**config.mk**
```make
export PLATFORM = ihp-sg13g2
export DESIGN_NAME = mips_multicycle_control_flat
export DESIGN_NICKNAME = d
export VERILOG_FILES = /design/src/rtl/mips_multicycle_control_if.sv /design/src/rtl/mips_multicycle_control.sv /design/src/flat_wrapper.sv
export SDC_FILE = /design/constraint.sdc
export NUM_CORES = 1
export LEC_CHECK = 0
export BUFFER_PORTS_ARGS = -buffer_cell sg13g2_buf_2
export CORE_ASPECT_RATIO = 1.4
export CORE_MARGIN = 22
export CORE_UTILIZATION = 40
export CTS_BUF_LIST = sg13g2_buf_4 sg13g2_buf_8
export CTS_CLUSTER_SIZE = 5
export DETAILED_ROUTE_END_ITERATION = 7
export PLACE_DENSITY = 0.67
export SYNTH_ARGS = -nofsm -noshare
export SYNTH_HDL_FRONTEND = slang
export SYNTH_SLANG_ARGS = --single-unit
```
**constraint.sdc**
```tcl
create_clock -name clk -period 1.2 [get_ports clk]
set_input_delay 0.12 -clock clk [delete_from_list [all_inputs] [get_ports clk]]
set_output_delay 0.12 -clock clk [all_outputs]
set_load 0.01 [all_outputs]
```
**src/rtl/mips_multicycle_control_if.sv**
```systemverilog
// Control/status bundle between the multicycle MIPS controller (master) and Data_Path (slave).
interface mips_multicycle_control_if;
    logic [5:0] Opcode;
    logic [5:0] Funct;
    logic       Zero;
    logic       PCen;
    logic       IorD;
    logic       MemWrite;
    logic       IRWrite;
    logic       RegDst;
    logic       MemtoReg;
    logic       RegWrite;
    logic       ALUSrcA;
    logic [1:0] ALUSrcB;
    logic [2:0] ALUControl;
    logic       PCsrc;

    modport master (
        input  Opcode, Funct, Zero,
        output PCen, IorD, MemWrite, IRWrite, RegDst, MemtoReg, RegWrite,
               ALUSrcA, ALUSrcB, ALUControl, PCsrc
    );

    modport slave (
        output Opcode, Funct, Zero,
        input  PCen, IorD, MemWrite, IRWrite, RegDst, MemtoReg, RegWrite,
               ALUSrcA, ALUSrcB, ALUControl, PCsrc
    );
endinterface

```
**src/rtl/mips_multicycle_control.sv**
```systemverilog
// Moore main controller for the multicycle MIPS datapath: sequences fetch/decode/execute/
// memory/write-back, counts retired instructions and flags unsupported encodings.
module mips_multicycle_control #(
    parameter int WIDTH = 32
) (
    input  logic                      clk,
    input  logic                      reset,
    mips_multicycle_control_if.master ctrl,
    output logic [3:0]                State_o,
    output logic                      Illegal_o,
    output logic [WIDTH-1:0]          Instr_count_o
);

    typedef enum logic [3:0] {
        FETCH   = 4'd0,
        DECODE  = 4'd1,
        MEMADR  = 4'd2,
        MEMRD   = 4'd3,
        MEMWB   = 4'd4,
        MEMWR   = 4'd5,
        EXECUTE = 4'd6,
        ALUWB   = 4'd7,
        BRANCH  = 4'd8,
        ADDIEX  = 4'd9,
        ADDIWB  = 4'd10
    } state_t;

    localparam logic [5:0] OP_RTYPE = 6'b000000;
    localparam logic [5:0] OP_LW    = 6'b100011;
    localparam logic [5:0] OP_SW    = 6'b101011;
    localparam logic [5:0] OP_BEQ   = 6'b000100;
    localparam logic [5:0] OP_ADDI  = 6'b001000;

    localparam logic [5:0] FN_ADD = 6'b100000;
    localparam logic [5:0] FN_SUB = 6'b100010;
    localparam logic [5:0] FN_AND = 6'b100100;
    localparam logic [5:0] FN_OR  = 6'b100101;
    localparam logic [5:0] FN_SLT = 6'b101010;

    localparam logic [2:0] ALU_ADD = 3'b010;
    localparam logic [2:0] ALU_SUB = 3'b110;
    localparam logic [2:0] ALU_AND = 3'b000;
    localparam logic [2:0] ALU_OR  = 3'b001;
    localparam logic [2:0] ALU_SLT = 3'b111;

    state_t           state;
    state_t           next_state;
    logic [WIDTH-1:0] instr_count;
    logic [2:0]       funct_alu;
    logic             funct_ok;
    logic             decode_illegal;
    logic             retire;

    always_comb begin
        funct_alu = ALU_ADD;
        funct_ok  = 1'b1;
        case (ctrl.Funct)
            FN_ADD:  funct_alu = ALU_ADD;
            FN_SUB:  funct_alu = ALU_SUB;
            FN_AND:  funct_alu = ALU_AND;
            FN_OR:   funct_alu = ALU_OR;
            FN_SLT:  funct_alu = ALU_SLT;
            default: funct_ok  = 1'b0;
        endcase
    end

    // Opcode/Funct are held by the IR outside FETCH, so decoding them directly is safe.
    always_comb begin
        next_state     = FETCH;
        decode_illegal = 1'b0;
        case (state)
            FETCH:   next_state = DECODE;
            DECODE: begin
                case (ctrl.Opcode)
                    OP_LW, OP_SW: next_state = MEMADR;
                    OP_BEQ:       next_state = BRANCH;
                    OP_ADDI:      next_state = ADDIEX;
                    OP_RTYPE: begin
                        if (funct_ok) next_state = EXECUTE;
                        else          decode_illegal = 1'b1;
                    end
                    default:      decode_illegal = 1'b1;
                endcase
            end
            MEMADR:  next_state = (ctrl.Opcode == OP_SW) ? MEMWR : MEMRD;
            MEMRD:   next_state = MEMWB;
            EXECUTE: next_state = ALUWB;
            ADDIEX:  next_state = ADDIWB;
            default: next_state = FETCH;
        endcase
    end

    assign retire = (state == MEMWB) || (state == MEMWR) || (state == ALUWB) ||
                    (state == BRANCH) || (state == ADDIWB);

    // Outputs are forced low while reset is held so no write strobe can leak out.
    always_comb begin
        ctrl.PCen       = 1'b0;
        ctrl.IorD       = 1'b0;
        ctrl.MemWrite   = 1'b0;
        ctrl.IRWrite    = 1'b0;
        ctrl.RegDst     = 1'b0;
        ctrl.MemtoReg   = 1'b0;
        ctrl.RegWrite   = 1'b0;
        ctrl.ALUSrcA    = 1'b0;
        ctrl.ALUSrcB    = 2'b00;
        ctrl.ALUControl = 3'b000;
        ctrl.PCsrc      = 1'b0;
        State_o         = 4'd0;
        Illegal_o       = 1'b0;
        if (!reset) begin
            State_o   = state;
            Illegal_o = decode_illegal;
            case (state)
                FETCH: begin
                    ctrl.IRWrite    = 1'b1;
                    ctrl.ALUSrcB    = 2'b01;
                    ctrl.ALUControl = ALU_ADD;
                    ctrl.PCen       = 1'b1;
                end
                DECODE: begin
                    ctrl.ALUSrcB    = 2'b11;
                    ctrl.ALUControl = ALU_ADD;
                end
                MEMADR, ADDIEX: begin
                    ctrl.ALUSrcA    = 1'b1;
                    ctrl.ALUSrcB    = 2'b10;
                    ctrl.ALUControl = ALU_ADD;
                end
                MEMRD:  ctrl.IorD = 1'b1;
                MEMWB: begin
                    ctrl.MemtoReg = 1'b1;
                    ctrl.RegWrite = 1'b1;
                end
                MEMWR: begin
                    ctrl.IorD     = 1'b1;
                    ctrl.MemWrite = 1'b1;
                end
                EXECUTE: begin
                    ctrl.ALUSrcA    = 1'b1;
                    ctrl.ALUControl = funct_alu;
                end
                ALUWB: begin
                    ctrl.RegDst   = 1'b1;
                    ctrl.RegWrite = 1'b1;
                end
                BRANCH: begin
                    ctrl.ALUSrcA    = 1'b1;
                    ctrl.ALUControl = ALU_SUB;
                    ctrl.PCsrc      = 1'b1;
                    ctrl.PCen       = ctrl.Zero;
                end
                ADDIWB: ctrl.RegWrite = 1'b1;
                default: ;
            endcase
        end
    end

    always_ff @(posedge clk or posedge reset) begin
        if (reset) begin
            state       <= FETCH;
            instr_count <= '0;
        end else begin
            state <= next_state;
            if (retire) instr_count <= instr_count + WIDTH'(1);
        end
    end

    assign Instr_count_o = instr_count;

endmodule
```
**src/flat_wrapper.sv**
```systemverilog
// flat-port wrapper written by rule: the top's interface ports become plain ports
module mips_multicycle_control_flat 
#(
    parameter int WIDTH = 32
)
  (clk, reset, State_o, Illegal_o, Instr_count_o, ctrl_Opcode, ctrl_Funct, ctrl_Zero, ctrl_PCen, ctrl_IorD, ctrl_MemWrite, ctrl_IRWrite, ctrl_RegDst, ctrl_MemtoReg, ctrl_RegWrite, ctrl_ALUSrcA, ctrl_ALUSrcB, ctrl_ALUControl, ctrl_PCsrc);
  mips_multicycle_control_if ctrl_i ();
  input  logic clk;
  input  logic reset;
  output logic [3:0] State_o;
  output logic Illegal_o;
  output logic [WIDTH-1:0] Instr_count_o;
  input wire logic [$bits(ctrl_i.Opcode)-1:0] ctrl_Opcode;
  input wire logic [$bits(ctrl_i.Funct)-1:0] ctrl_Funct;
  input wire logic [$bits(ctrl_i.Zero)-1:0] ctrl_Zero;
  output wire logic [$bits(ctrl_i.PCen)-1:0] ctrl_PCen;
  output wire logic [$bits(ctrl_i.IorD)-1:0] ctrl_IorD;
  output wire logic [$bits(ctrl_i.MemWrite)-1:0] ctrl_MemWrite;
  output wire logic [$bits(ctrl_i.IRWrite)-1:0] ctrl_IRWrite;
  output wire logic [$bits(ctrl_i.RegDst)-1:0] ctrl_RegDst;
  output wire logic [$bits(ctrl_i.MemtoReg)-1:0] ctrl_MemtoReg;
  output wire logic [$bits(ctrl_i.RegWrite)-1:0] ctrl_RegWrite;
  output wire logic [$bits(ctrl_i.ALUSrcA)-1:0] ctrl_ALUSrcA;
  output wire logic [$bits(ctrl_i.ALUSrcB)-1:0] ctrl_ALUSrcB;
  output wire logic [$bits(ctrl_i.ALUControl)-1:0] ctrl_ALUControl;
  output wire logic [$bits(ctrl_i.PCsrc)-1:0] ctrl_PCsrc;
  assign ctrl_i.Opcode = ctrl_Opcode;
  assign ctrl_i.Funct = ctrl_Funct;
  assign ctrl_i.Zero = ctrl_Zero;
  assign ctrl_PCen = ctrl_i.PCen;
  assign ctrl_IorD = ctrl_i.IorD;
  assign ctrl_MemWrite = ctrl_i.MemWrite;
  assign ctrl_IRWrite = ctrl_i.IRWrite;
  assign ctrl_RegDst = ctrl_i.RegDst;
  assign ctrl_MemtoReg = ctrl_i.MemtoReg;
  assign ctrl_RegWrite = ctrl_i.RegWrite;
  assign ctrl_ALUSrcA = ctrl_i.ALUSrcA;
  assign ctrl_ALUSrcB = ctrl_i.ALUSrcB;
  assign ctrl_ALUControl = ctrl_i.ALUControl;
  assign ctrl_PCsrc = ctrl_i.PCsrc;
  mips_multicycle_control #(.WIDTH(WIDTH)) u_core (.clk(clk), .reset(reset), .ctrl(ctrl_i), .State_o(State_o), .Illegal_o(Illegal_o), .Instr_count_o(Instr_count_o));
endmodule
```
==> results.toml <==
[global_route]
grt-ovfl-total = 0
antenna_found_initial = 0
grtUsageTotal_pct = 5.64
grt_pass1_wl_um = 11700
grt_max_degree = 9
grt_pass1_vias = 1775

[yosys]
syn_area_per_cell_um2 = 17.3
synth_top_flop_cell = "dfrbpq_1"
syn-num-nets = 217
synth.top_cell.area_share_pct = 50.4
syn_inst = 202
synth_seq_cells = 36
yosysSeqAreaShare_pct = 50.4
synth.distinct_cells = 29
synth_area_um2 = 3500
yosys_warnings = 1
synth.top_cells.by_area = "dfrbpq_1, xnor2_1, nand4_1"
synth.largest_area_cell = "dfrbpq_1"

[worst_setup_path]
crit-reg2reg-launch = "u_core.Instr_count_o[4]"
worstSetupStartpointType = "register"
r2r_end = "u_core.Instr_count_o[19]"
cp_slowest_cell = "dfrbpq_2"
worstSetupEndpoint = "u_core.Instr_count_o[19]"
crit_chain = "nand4_1 -> or2_1 -> nor4_2 -> buf_8 -> nand3_1 -> xnor2_1"
startpoint = "u_core.Instr_count_o[4]"
ff2ff_path_depth = 6
cp.arrival_ns = 1.31
worstSetupEndpointType = "register"
cpPeakStageDelay_ns = 0.19
path_class = "register to register"
cp.required_ns = 1.30
rrSetupSlack_ns = -0.009
worst-path-max-fanout = 8

[outcome]
violations = "negative setup slack"
status = "finished, violations left"

[sta]
hold_viol = 0
worst_slew_pin_slew_ns = 0.223
fanout_violations = 0
finalClockSkew_ns = 0.00463
fin_ws_ns = -0.00872
max-slew-margin-rel_pct = 91.1
fmax_mhz = 827
min_period_over_period_pct = 101
rsz0062_at_grt = "true"
timing.final.crit_period_ns = 1.21
fin_hold_ws_ns = 0.124
maxSlewViolCount = 0
finalSetupViolCount = 2

[clock_tree]
clockBufferDepth = 2
cts_tree = "done"
root_buffer = "buf_4"
clkTransAtPathRegs_ns = 0.04
cts_buffers = 9
cts_num_sinks = 36
cts_max_level = 3
clk_latency_ns = 0.22
cts.hold.buffers_added = 0

[layout]
fin_util_pct = 56.1
postLayoutCellArea_um2 = 4840
drive_above_1_share_pct = 35.1
final_cell_mix = "buf_2, buf_1, xnor2_1, dfrbpq_1"
final_nets = 346
final_cells = 336
diodes = 0
final_common_cell = "buf_2"
area_growth_pct = 38.4

[drt]
ant_nets = 0
drc = 0
first_pass_iters = 4
avgViaCountPerCell = 5.32
finalWirelength_um = 7660
dr_wl_metal3_um = 2950
metal2_length_um = 4610
num_vias = 1786
first_iter_violations = 131
wl_per_cell_um = 22.8
wl_metal4_um = 99

[place]
place_hpwl_um = 6160
place.gp.congestion = 0.565
dp_cells = 309
port_buffers = 65
placed_cell_area_um2 = 4440

[floorplanning]
fp.dieW_um = 123
row_count = 29
taps = 0
dieArea_um2 = 19000
num_io_pins = 66
coreArea_um2 = 8630
initial_core_util_pct = 40.5
die_h_um = 155

[power]
total_power_mw = 3.00
ir_drop_uv = 4800
power.density_nw_per_um2 = 620
power_leakage_nw = 263

[min_path]
hold_class = "input pin to register"

[run]
max-cap-violations = 0
[final cells by class]
cell class / instances / area, um2
Clock inverter: 7 / 38.1
Inverter: 12 / 70.8
Clock buffer: 9 / 131
Timing Repair Buffer: 124 / 1160
Sequential cell: 36 / 1780
Fill cell: 502 / 3790
Multi-Input combinational cell: 148 / 1660
[per-layer routing]
metal | part of all wire [%] | vias to the layer above | GRT usage [%]
Metal3 | 38 | 25 | 7.66
Metal4 | 1.3 | 0 | 0
Metal5 | 0 | - | 0
Metal1 | - | 1000 | -
Metal2 | 60 | 761 | 16.1
[Yosys cell counts (2+ instances only)]
master and number:
buf_4 3, buf_1 3, nand2b_1 4, o21ai_1 5, and3_1 4, nand4_1 16
a22oi_1 3, nor2_1 15, nor2b_1 5, or2_1 2, inv_1 11, dfrbpq_1 36
xnor2_1 29, xor2_1 5, a21oi_1 6, and2_1 6, nor4_2 2, nand2_1 12
nor3_1 7, nor4_1 7, nand3_1 13
[flip-flops by register name, summed over array words and instances, names as in the netlist]
name / cells
u_core.state: 4
u_core.Instr_count_o: 32
[worst min path at each step]
stage / start / end / slack (ns) / cells past startpoint
after floorplan: ctrl_Opcode[3] / u_core.state[0] / 0.25 / 2
after global placement: u_core.Instr_count_o[31] / u_core.Instr_count_o[31] / 0.27 / 1
after detailed placement: u_core.Instr_count_o[31] / u_core.Instr_count_o[31] / 0.27 / 1
after CTS: ctrl_Opcode[3] / u_core.state[0] / 0.11 / 3
after global routing: ctrl_Opcode[3] / u_core.state[0] / 0.12 / 3
final: ctrl_Opcode[3] / u_core.state[0] / 0.12 / 3
[per-stage QoR]
stage | setup slack (ns) | TNS, ns
after floorplan | -0.0411 | -0.0688
after global placement | 0.0227 | 0
after detailed placement | -0.0223 | -0.0243
after CTS | -0.00791 | -0.00975
after global routing | -0.0808 | -1.03
final | -0.00872 | -0.0133
[cell families (layout without fill, tap and decap cells)]
logic type	Yosys count	count (layout)	synth area share, %
and+or+nand+nor	98	98	27.1
DFF	36	36	50.4
buffers and inverters	18	152	3.79
AOI/OAI and AO/OA	16	16	4.56
xor gates and xnor gates	34	34	14.1
[power by group]
part / switching (mW) / total (mW) / internal [mW]
Combinational: 0.343 / 0.647 / 0.303
Sequential: 0.0359 / 1.79 / 1.75
Clock: 0.273 / 0.565 / 0.292
[repair_timing]
| item | in CTS | in global routing |
|---|---|---|
| setup buffers | 5 | 6 |
| pin swaps | 2 | 15 |
| cloned | 0 | 0 |
| gates resized for setup | 11 | 22 |
| setup endpoints to repair | 18 | 33 |
[worst max-delay path: cells and delay by family (launching register included)]
kind / cells / cell delay, ns
xor+xnor: 1 / 0.12
buf+inv: 1 / 0.13
flops: 1 / 0.19
simple gates: 4 / 0.66
Power figures use the tool's default switching activity.
